[src/rtl/dmem_arbiter.sv]
// Data-memory arbiter: EX/MEM CPU port vs. debug/loader port,
// single outstanding access, bounded debug starvation.
module dmem_arbiter #(
  parameter int STARVE_LIMIT = 4
) (
  input  logic       clk,
  input  logic       rst,
  input  logic       cpu_memread,
  input  logic       cpu_memwrite,
  input  logic [7:0] cpu_addr,
  input  logic [7:0] cpu_wdata,
  output logic [7:0] cpu_rdata,
  output logic       cpu_stall,
  input  logic       dbg_req,
  input  logic       dbg_we,
  input  logic [7:0] dbg_addr,
  input  logic [7:0] dbg_wdata,
  output logic [7:0] dbg_rdata,
  output logic       dbg_done,
  output logic       mem_req,
  output logic       mem_we,
  output logic [7:0] mem_addr,
  output logic [7:0] mem_wdata,
  input  logic       mem_ack,
  input  logic [7:0] mem_rdata
);

  typedef enum logic [1:0] {
    IDLE,
    CPU_ACC,
    CPU_DONE,
    DBG_ACC
  } state_t;

  typedef struct packed {
    logic       we;
    logic [7:0] addr;
    logic [7:0] wdata;
  } acc_t;

  localparam logic [2:0] LIMIT = 3'(STARVE_LIMIT);

  state_t     state;
  state_t     state_nxt;
  acc_t       acc;
  acc_t       acc_nxt;
  logic [2:0] starve_cnt;
  logic [2:0] starve_nxt;
  logic       done_nxt;
  logic       cpu_active;
  logic       cpu_go;
  logic       dbg_go;
  logic       cpu_rd_upd;
  logic       dbg_rd_upd;

  assign cpu_active = cpu_memread | cpu_memwrite;

  // CPU keeps priority until a waiting debug request has seen LIMIT grants
  assign cpu_go = cpu_active &
                  (~dbg_req | (starve_cnt < LIMIT));
  assign dbg_go = ~cpu_go & dbg_req;

  always_comb begin
    state_nxt  = state;
    acc_nxt    = acc;
    starve_nxt = starve_cnt;
    done_nxt   = 1'b0;
    unique case (state)
      IDLE: begin
        if (!dbg_req)
          starve_nxt = 3'd0;
        unique case (1'b1)
          cpu_go: begin
            state_nxt     = CPU_ACC;
            acc_nxt.we    = cpu_memwrite;
            acc_nxt.addr  = cpu_addr;
            acc_nxt.wdata = cpu_wdata;
            if (dbg_req && starve_cnt != 3'd7)
              starve_nxt = starve_cnt + 3'd1;
          end
          dbg_go: begin
            state_nxt     = DBG_ACC;
            acc_nxt.we    = dbg_we;
            acc_nxt.addr  = dbg_addr;
            acc_nxt.wdata = dbg_wdata;
            starve_nxt    = 3'd0;
          end
          default: ;
        endcase
      end
      CPU_ACC: begin
        if (mem_ack)
          state_nxt = CPU_DONE;
      end
      CPU_DONE: begin
        state_nxt = IDLE;
      end
      DBG_ACC: begin
        if (mem_ack) begin
          state_nxt = IDLE;
          done_nxt  = 1'b1;
        end
      end
    endcase
  end

  assign cpu_rd_upd = (state == CPU_ACC) &
                      mem_ack & ~acc.we;
  assign dbg_rd_upd = (state == DBG_ACC) &
                      mem_ack & ~acc.we;

  always_ff @(posedge clk or negedge rst) begin
    if (!rst) begin
      state      <= IDLE;
      acc        <= '0;
      starve_cnt <= 3'd0;
      dbg_done   <= 1'b0;
      cpu_rdata  <= 8'h00;
      dbg_rdata  <= 8'h00;
    end else begin
      state      <= state_nxt;
      acc        <= acc_nxt;
      starve_cnt <= starve_nxt;
      dbg_done   <= done_nxt;
      if (cpu_rd_upd)
        cpu_rdata <= mem_rdata;
      if (dbg_rd_upd)
        dbg_rdata <= mem_rdata;
    end
  end

  assign mem_req   = (state == CPU_ACC) |
                     (state == DBG_ACC);
  assign mem_we    = mem_req & acc.we;
  assign mem_addr  = acc.addr;
  assign mem_wdata = acc.wdata;

  assign cpu_stall = cpu_active &
                     (state != CPU_DONE);

endmodule

[config.mk]
export PLATFORM = asap7
export DESIGN_NAME = dmem_arbiter
export DESIGN_NICKNAME = d
export VERILOG_FILES = /design/src/rtl/dmem_arbiter.sv
export SDC_FILE = /design/constraint.sdc
export NUM_CORES = 1
export LEC_CHECK = 0
export BUFFER_PORTS_ARGS = -buffer_cell BUFx2_ASAP7_75t_R
export CORE_ASPECT_RATIO = 1.4
export CORE_MARGIN = 0.75
export CORE_UTILIZATION = 56
export CORNER = BC
export DETAILED_ROUTE_END_ITERATION = 10
export GPL_TIMING_DRIVEN = 0
export PLACE_DENSITY = 0.89
export SYNTH_ARGS = -nofsm -noshare
export SYNTH_HDL_FRONTEND = slang
export SYNTH_SLANG_ARGS = --single-unit
[constraint.sdc]
# times in ps, capacitances in fF
create_clock -name clk -period 480 [get_ports clk]
set_clock_uncertainty 5 [all_clocks]
set_input_delay 96 -clock clk [delete_from_list [all_inputs] [get_ports clk]]
set_output_delay 96 -clock clk [all_outputs]
set_load 0.5 [all_outputs]
==> out/metrics.cfg, run 1 <==
[global_routing]
grt_max_degree=40
first_global_vias=2618
grt_pass1_wl_mm=1.112
overflow=0
grt_usage=0.1017

[run]
maxCapViolations=0

[cells_and_area]
final_cells=430
layout-drive-gt1-share=0.4093
multiInputGateArea_um2=13.65
layout_common_cells=115 x BUFx2, 39 x INVx1, 39 x DFFASRHQNx1, 39 x TIEHIx1, 19 x OAI21x1
fill_cells=297
final_common_cell=BUFx2
fin_nets=410
final-seq-area_um2=14.78
areaGrowthSynthToFinish_pct=31.11
diodes=0

[synthesis]
ys_seq_area_frac=0.4449
yosys_warnings=1
synth.distinct_cells=28
yosysTopAreaCellShare=0.4449
avgSynthCellArea_um2=0.1402
synth_area_leaders=DFFASRHQNx1 44%, AOI22x1 7.0%, OAI21x1 6.7%
synth_cells=237
syn_area_um2=33.23
ys_ff_latch=39
synth_area_leader_cell=DFFASRHQNx1

[timing]
max_freq_mhz=3714
slew_viol_final=0
setup_tns_ps=0
final.period_utilization=0.5610
final_hold_viol_count=0
fin_crit_ps=269.3
setup_viol_count_final=0
worstMarginPinSlew_ps=122.0
rsz0062_at_grt=no
relSlewSlack=0.6189

[floorplan]
fp.dieW_um=8.010
rows=33
fp.dieH_um=10.61
fp.coreArea_um2=57.74
start_util=0.5755
io_pins=83
die-area_um2=85.02

[placed_design]
port_buffers=81
place_inst=422
hpwlAfterDp_um=538.7
gp_congestion=0.5223

[critical_path]
crit_slowest_cell=DFFASRHQNx1
crit_fanout=10
worstSetupPathType=reg2out
required_ps=379
cp-end-kind=output port
crit_chain=BUFx6f -> INVx1 -> BUFx2 -> OA22x2 -> BUFx2
path_common_cell=BUFx2
cpPeakStageDelay_ps=46
critPathLaunchType=flip-flop
crit_arrival_ps=168

[clock_tree]
root_buffer=BUFx2
cts.path.max_buffers=2
cts_tree=built
ctsHoldBuffers=0
cts_setup_buffers=0
insertion_delay_ps=39
post_cts_resized=0
clock_tree.htree_level_count=2
cts.sinks=39
numCtsBuffers=5
clk_pin_slew_ps=25

[routing]
first_pass_iters=3
drt-initial-drc-count=57
postRouteAntennaNets=0
vias=2688
avgViaCountPerCell=6.251
routed_wirelength_um=683
wl_per_cell_um=1.588
route.detailed.drc=0

[outcome]
status=finished clean

[pwr]
leakagePower_uw=0.01991
vdd_ir_drop_max_mv=3.370
power_density_mw_per_mm2=15330

[min_path]
min_path_type=reg2reg

-- Yosys cell counts --
master,number
BUFx3,2
INVx2,1
NAND2x1,17
AND5x1,17
OR4x1,2
NOR2x1,1
OR3x1,2
AOI22x1,16
XNOR2x2,1
OA22x2,1
AND2x4,1
BUFx6f,3
AO21x1,18
NAND2x2,1
AND2x2,1
AND4x1,2
OAI21x1,19
AND3x1,2
DFFASRHQNx1,39
OA21x2,2
OA211x2,16
BUFx12f,1
AO32x1,1
TIEHIx1,1
BUFx2,29
INVx1,39
OR5x1,1
OA31x2,1
-- final cells by class --
| cell class | count | share of cell area |
|---|---|---|
| clock buffers | 7 | 0.01774 |
| multi-input cells | 122 | 0.3133 |
| flip-flops and latches | 39 | 0.3394 |
| repair buffers | 81 | 0.1355 |
| clock inverters | 1 | 0.001673 |
| well taps | 66 | 0.04418 |
| plain buffers | 35 | 0.06861 |
| tie cells | 39 | 0.03916 |
| inverters | 40 | 0.04050 |
-- sequential cells by signal, indices dropped and copies added, names as in the netlist --
register / flops
dbg_rdata: 8
state: 2
acc: 1
starve_cnt: 3
cpu_rdata: 8
dbg_done: 1
mem_wdata: 8
mem_addr: 8
-- final timing paths --
| check | start | end | slack [ps] | cells past startpoint |
|---|---|---|---|---|
| setup reg to reg | starve_cnt[2] | mem_wdata[2] | 304 | 5 |
| hold reg to reg | mem_addr[1] | mem_addr[1] | 34 | 1 |
| setup / recovery | state[0] | cpu_stall | 211 | 5 |
| hold / removal | mem_addr[1] | mem_addr[1] | 34 | 1 |
| max in group asynchronous | rst | cpu_rdata[2] | 375 | 1 |
| min in group asynchronous | rst | mem_wdata[2] | 68 | 1 |
-- through the flow --
stage / worst slack, ps / hold slack [ps] / total power, uW / cell area, um^2 / util
global placement: 234.2 / 33.17 / 585.5 / 42.72 / 0.7399
finish: 210.7 / 33.52 / 667.8 / 43.57 / 0.7545
floorplan: 266.9 / 32.12 / 494.5 / 34.89 / -
CTS: 210.8 / 33.51 / 668.5 / 43.57 / 0.7545
global route: 203.9 / 34.81 / 692.6 / 43.57 / 0.7545
detailed placement: 233.4 / 33.53 / 591.6 / 42.72 / 0.7399
-- layer usage --
| layer | vias up | GRT usage | wire [um] |
|---|---|---|---|
| M6 | 0 | 0 | 0 |
| M3 | 215 | 0.2216 | 359 |
| M2 | 1399 | 0.1909 | 200 |
| M5 | 0 | 0.05191 | 47 |
| M4 | 51 | 0.03297 | 76 |
| M1 | 1023 | - | - |
| M7 | - | 0 | 0 |
-- report_power, final --
group / internal (uW) / switching, uW
registers: 202 / 36.6
logic: 188 / 161
clock network: 38.7 / 41.1
-- cell families (layout without fill, tap and decap cells) --
family          Yosys count  count (layout)  synth area share
compound gates           74              74            0.2611
xor+xnor                  1               1          0.004827
buf+inv                  75             164            0.1430
flops                    39              39            0.4449
other cells               1              39          0.001316
simple gates             47              47            0.1448
-- worst max-delay path, delay by kind of cell, from the launching register on --
kind	cells	cell delay, ps
compound gates	1	21
buf+inv	4	61
flops	1	46
Note: power is estimated with default switching activity, not from simulation.
==> run 2: changes to the inputs <==
--- a/config.mk
+++ b/config.mk
@@ -8,11 +8,11 @@
 export BUFFER_PORTS_ARGS = -buffer_cell BUFx2_ASAP7_75t_R
 export CORE_ASPECT_RATIO = 1.4
 export CORE_MARGIN = 0.75
-export CORE_UTILIZATION = 56
+export CORE_UTILIZATION = 52
 export CORNER = BC
 export DETAILED_ROUTE_END_ITERATION = 10
 export GPL_TIMING_DRIVEN = 0
-export PLACE_DENSITY = 0.89
+export PLACE_DENSITY = 0.83
 export SYNTH_ARGS = -nofsm -noshare
 export SYNTH_HDL_FRONTEND = slang
 export SYNTH_SLANG_ARGS = --single-unit
==> constraint.sdc (replaced) <==
# times in ps, capacitances in fF
create_clock -name clk -period 270 [get_ports clk]
set_clock_uncertainty 5 [all_clocks]
set_input_delay 54 -clock clk [delete_from_list [all_inputs] [get_ports clk]]
set_output_delay 54 -clock clk [all_outputs]
set_load 0.5 [all_outputs]
==> out/metrics.cfg, run 2 (synthesized netlist as in run 1, its figures left out) <==
[critical_path]
crit_family=buffers and inverters
r2r_cells=5
required_ps=211
r2r_end=mem_addr[3]
critPathLaunchType=flip-flop
r2r_slack_ps=96
cpPeakStageDelay_ps=46
crit_slowest_cell=DFFASRHQNx1
endpoint=cpu_stall
crit_path_start=state[0]
path_common_cell=BUFx2
critPathBufInv=4
worstSetupPathType=reg2out
timing.rr.start=starve_cnt[2]
cp-end-kind=output port
crit_arrival_ps=167
crit_fanout=10
worst-path-stages=5
crit_chain=BUFx6f -> INVx1 -> BUFx2 -> OA22x2 -> BUFx2

[floorplan]
fp.coreArea_um2=61.47
rows=34
io_pins=83
start_util=0.5406
die-area_um2=90.45
fp.dieW_um=8.255
fp.dieH_um=10.96

[cells_and_area]
diodes=0
final_common_cell=BUFx2
layout-drive-gt1-share=0.4093
areaGrowthSynthToFinish_pct=30.98
layout_common_cells=117 x BUFx2, 39 x INVx1, 39 x DFFASRHQNx1, 39 x TIEHIx1, 19 x OAI21x1
final_cell_area_um2=43.52
fin_nets=410

[routing]
first_pass_iters=4
routed_wirelength_um=683
vias=2652
route.detailed.drc=0
wl_per_cell_um=1.581
avgViaCountPerCell=6.139
postRouteAntennaNets=0
drt-initial-drc-count=63

[pwr]
vdd_ir_drop_max_mv=4.496
power_uw=1175
leakagePower_uw=0.01980
power_density_mw_per_mm2=27010

[placed_design]
preCtsSetupSlack_ps=81.74
port_buffers=81
place_area_um2=42.78
gp_congestion=0.5332
hpwlAfterDp_um=547.9

[min_path]
min_path_type=in2reg
worstHoldPathCells=3

[timing]
relSlewSlack=0.5880
max_freq_mhz=4417
whs_ps=17.85
final_hold_viol_count=0
slew_viol_final=0
setup_tns_ps=0
final.period_utilization=0.8384
fin_crit_ps=226.4
setup_viol_count_final=0
worstMarginPinSlew_ps=131.9
rsz0062_at_grt=no
setup_ws_ps=43.62

[clock_tree]
numCtsBuffers=5
cts.sinks=39
clock_tree.htree_level_count=2
clk_pin_slew_ps=26
cts_tree=built
root_buffer=BUFx2
cts_setup_buffers=0
ctsHoldBuffers=0
cts.path.max_buffers=2
post_cts_resized=0
insertion_delay_ps=39

[global_routing]
grt_pass1_wl_mm=1.119
grt_max_degree=40
grt_usage=0.09754
first_global_vias=2602
overflow=0

[outcome]
status=finished clean

[run]
maxCapViolations=0

==> run 2: cell count changes in the layout (fill, tap and decap cells not counted), sizes merged <==
cell  change
BUF       +1
INV       -1
==> run 2: cell type report <==
class,count,area [um^2]
plain buffers,35,2.989
clock buffers,8,0.7436
fillers,322,17.95
inverters,40,1.764
multi-input cells,122,13.65
flip-flops and latches,39,14.78
well taps,68,1.983
tie cells,39,1.706
repair buffers,81,5.905
==> run 2: power by group <==
part	internal (uW)	total (uW)	switching (uW)	leakage (uW)
Sequential	359	426	66.3	0.00452
Combinational	335	620	285	0.0147
Clock	59.4	130	70.2	0.000533
Total	754	1180	422	0.0198
==> run 2: per-stage QoR <==
stage / instances / utilization
2_1_floorplan: 275 / -
3_3_place_gp: 424 / 0.6959
3_5_place_dp: 424 / 0.6959
4_1_cts: 432 / 0.7080
5_1_grt: 432 / 0.7080
6_report: 432 / 0.7080
==> run 2: layer usage <==
metal | GRT usage | wire [um]
M6 | 0 | 0
M4 | 0.03570 | 70
M5 | 0.03936 | 36
M2 | 0.1887 | 215
M3 | 0.2111 | 361
M7 | 0 | 0
==> run 2: worst min path at each step <==
stage | slack, ps | endpoint | startpoint
3_5_place_dp | 33 | mem_addr[7] | mem_addr[7]
2_1_floorplan | 32 | acc[16] | rst
3_3_place_gp | 33 | mem_wdata[2] | mem_wdata[2]
4_1_cts | 18 | mem_addr[6] | cpu_addr[6]
6_report | 18 | mem_addr[6] | cpu_addr[6]
5_1_grt | 15 | mem_addr[6] | cpu_addr[6]
==> run 2: worst register-to-register path, stage delays in order, from the launching register on <==
cell,delay (ps)
DFFASRHQNx1,57
OA21x2,20
BUFx3,17
BUFx3,22
OA211x2,28
AOI22x1,11
==> run 3: changes to the inputs <==
--- a/config.mk
+++ b/config.mk
@@ -8,11 +8,11 @@
 export BUFFER_PORTS_ARGS = -buffer_cell BUFx2_ASAP7_75t_R
 export CORE_ASPECT_RATIO = 1.4
 export CORE_MARGIN = 0.75
-export CORE_UTILIZATION = 52
+export CORE_UTILIZATION = 47
 export CORNER = BC
 export DETAILED_ROUTE_END_ITERATION = 10
 export GPL_TIMING_DRIVEN = 0
-export PLACE_DENSITY = 0.83
+export PLACE_DENSITY = 0.8
 export SYNTH_ARGS = -nofsm -noshare
 export SYNTH_HDL_FRONTEND = slang
 export SYNTH_SLANG_ARGS = --single-unit
==> constraint.sdc (replaced) <==
# times in ps, capacitances in fF
create_clock -name clk -period 185 [get_ports clk]
set_clock_uncertainty 5 [all_clocks]
set_input_delay 37 -clock clk [delete_from_list [all_inputs] [get_ports clk]]
set_output_delay 37 -clock clk [all_outputs]
set_load 0.5 [all_outputs]
==> out/metrics.cfg, run 3 (synthesized netlist as in run 1, its figures left out) <==
[floorplan]
io_pins=83
rows=36
fp.coreArea_um2=68.76
start_util=0.4833
fp.dieW_um=8.606
die-area_um2=98.52
fp.dieH_um=11.45

[critical_path]
critPathLaunchType=flip-flop
required_ps=143
path_common_cell=BUFx3
r2r_slack_ps=8
critPathBufInv=2
crit_fanout=8
crit_slowest_cell=DFFASRHQNx1
cp-end-kind=output port
crit_chain=BUFx3 -> OA22x2 -> BUFx3
cpPeakStageDelay_ps=46
crit_arrival_ps=137
worstSetupPathType=reg2out
crit_family=flip-flops

[clock_tree]
cts.sinks=39
insertion_delay_ps=39
clock_tree.htree_level_count=2
clk_pin_slew_ps=24
cts.path.max_buffers=2
root_buffer=BUFx2
numCtsBuffers=5
cts_tree=built

[run]
maxCapViolations=0

[placed_design]
place_area_um2=42.89
preCtsSetupSlack_ps=14.29
gp_congestion=0.5872
hpwlAfterDp_um=536.2
port_buffers=81

[routing]
vias=2661
drt-initial-drc-count=42
postRouteAntennaNets=0
avgViaCountPerCell=5.980
route.detailed.drc=0
first_pass_iters=5
routed_wirelength_um=689
wl_per_cell_um=1.548

[min_path]
min_path_type=in2reg

[global_routing]
grt_pass1_wl_mm=1.147
grt_usage=0.08954
grt_max_degree=40
first_global_vias=2616
overflow=0

[cells_and_area]
fin_nets=419
diodes=0
final_cell_area_um2=44.43
areaGrowthSynthToFinish_pct=33.70
fill_cells=386
layout_common_cells=116 x BUFx2, 39 x DFFASRHQNx1, 39 x TIEHIx1, 38 x INVx1, 19 x OAI21x1
layout-drive-gt1-share=0.4263
final_common_cell=BUFx2

[outcome]
status=finished clean

[timing]
final.period_utilization=0.9654
final_hold_viol_count=0
whs_ps=1.957
relSlewSlack=0.5855
rsz0062_at_grt=no
worstMarginPinSlew_ps=132.6
slew_viol_final=0
fin_crit_ps=178.6
setup_viol_count_final=0
setup_ws_ps=6.396
max_freq_mhz=5599

[pwr]
power_density_mw_per_mm2=39450
leakagePower_uw=0.02047
vdd_ir_drop_max_mv=7.826

==> run 3: changes by cell type in the layout (fill, tap and decap cells not counted), sizes merged <==
cell	change
BUF	+9
==> run 3: final cells by class <==
cell class | instances | area (um^2) | area share
sequential | 39 | 14.78 | 0.3328
multi-input combinational | 122 | 13.65 | 0.3072
timing repair buffer | 92 | 6.838 | 0.1539
buffer | 33 | 2.785 | 0.06268
tap | 72 | 2.100 | 0.04726
inverter | 40 | 1.779 | 0.04004
tie | 39 | 1.706 | 0.03840
clock buffer | 8 | 0.7873 | 0.01772
==> run 3: worst min-delay path, cell delays in order <==
cell	delay (ps)
BUFx2	11
OAI21x1	5
AOI22x1	6
==> run 3: path summary, 6_finish.rpt <==
path                               from            to  cells after the start
min in group asynchronous           rst  mem_wdata[2]                      1
min reg2reg                mem_wdata[1]  mem_wdata[1]                      1
max                            state[1]     cpu_stall                      3
min                         cpu_addr[6]   mem_addr[6]                      3
max reg2reg                    state[0]   mem_addr[0]                      5
max in group asynchronous           rst  mem_wdata[5]                      1
==> run 3: report_power, final <==
group | internal [uW] | total, uW | switching (uW)
registers | 524 | 609 | 84.8
clock network | 91.8 | 193 | 102
logic | 516 | 950 | 434
==> run 3: per-stage QoR <==
stage               instances    util  TNS (ps)  total power (uW)
floorplan                 275       -         0              1283
global placement          428  0.6238         0              1522
detailed placement        428  0.6238         0              1535
CTS                       441  0.6423    -3.651              1758
global route              445  0.6461         0              1822
finish                    445  0.6461         0              1753
==> run 3: what timing repair did <==
item / 4_1_cts / 5_1_grt
resized for setup: 3 / 1
hold buffers: 0 / 3
setup endpoints to repair: 3 / 19
setup buffers: 5 / 3
hold endpoints to repair: 0 / 3
==> run 3: per-layer routing <==
metal,up-vias,routed length (um),GRT usage
M3,201,366,0.1959
M1,1041,-,-
M4,53,73,0.02587
M7,-,0,0
M2,1366,211,0.1775
M6,0,0,0
M5,0,38,0.03530
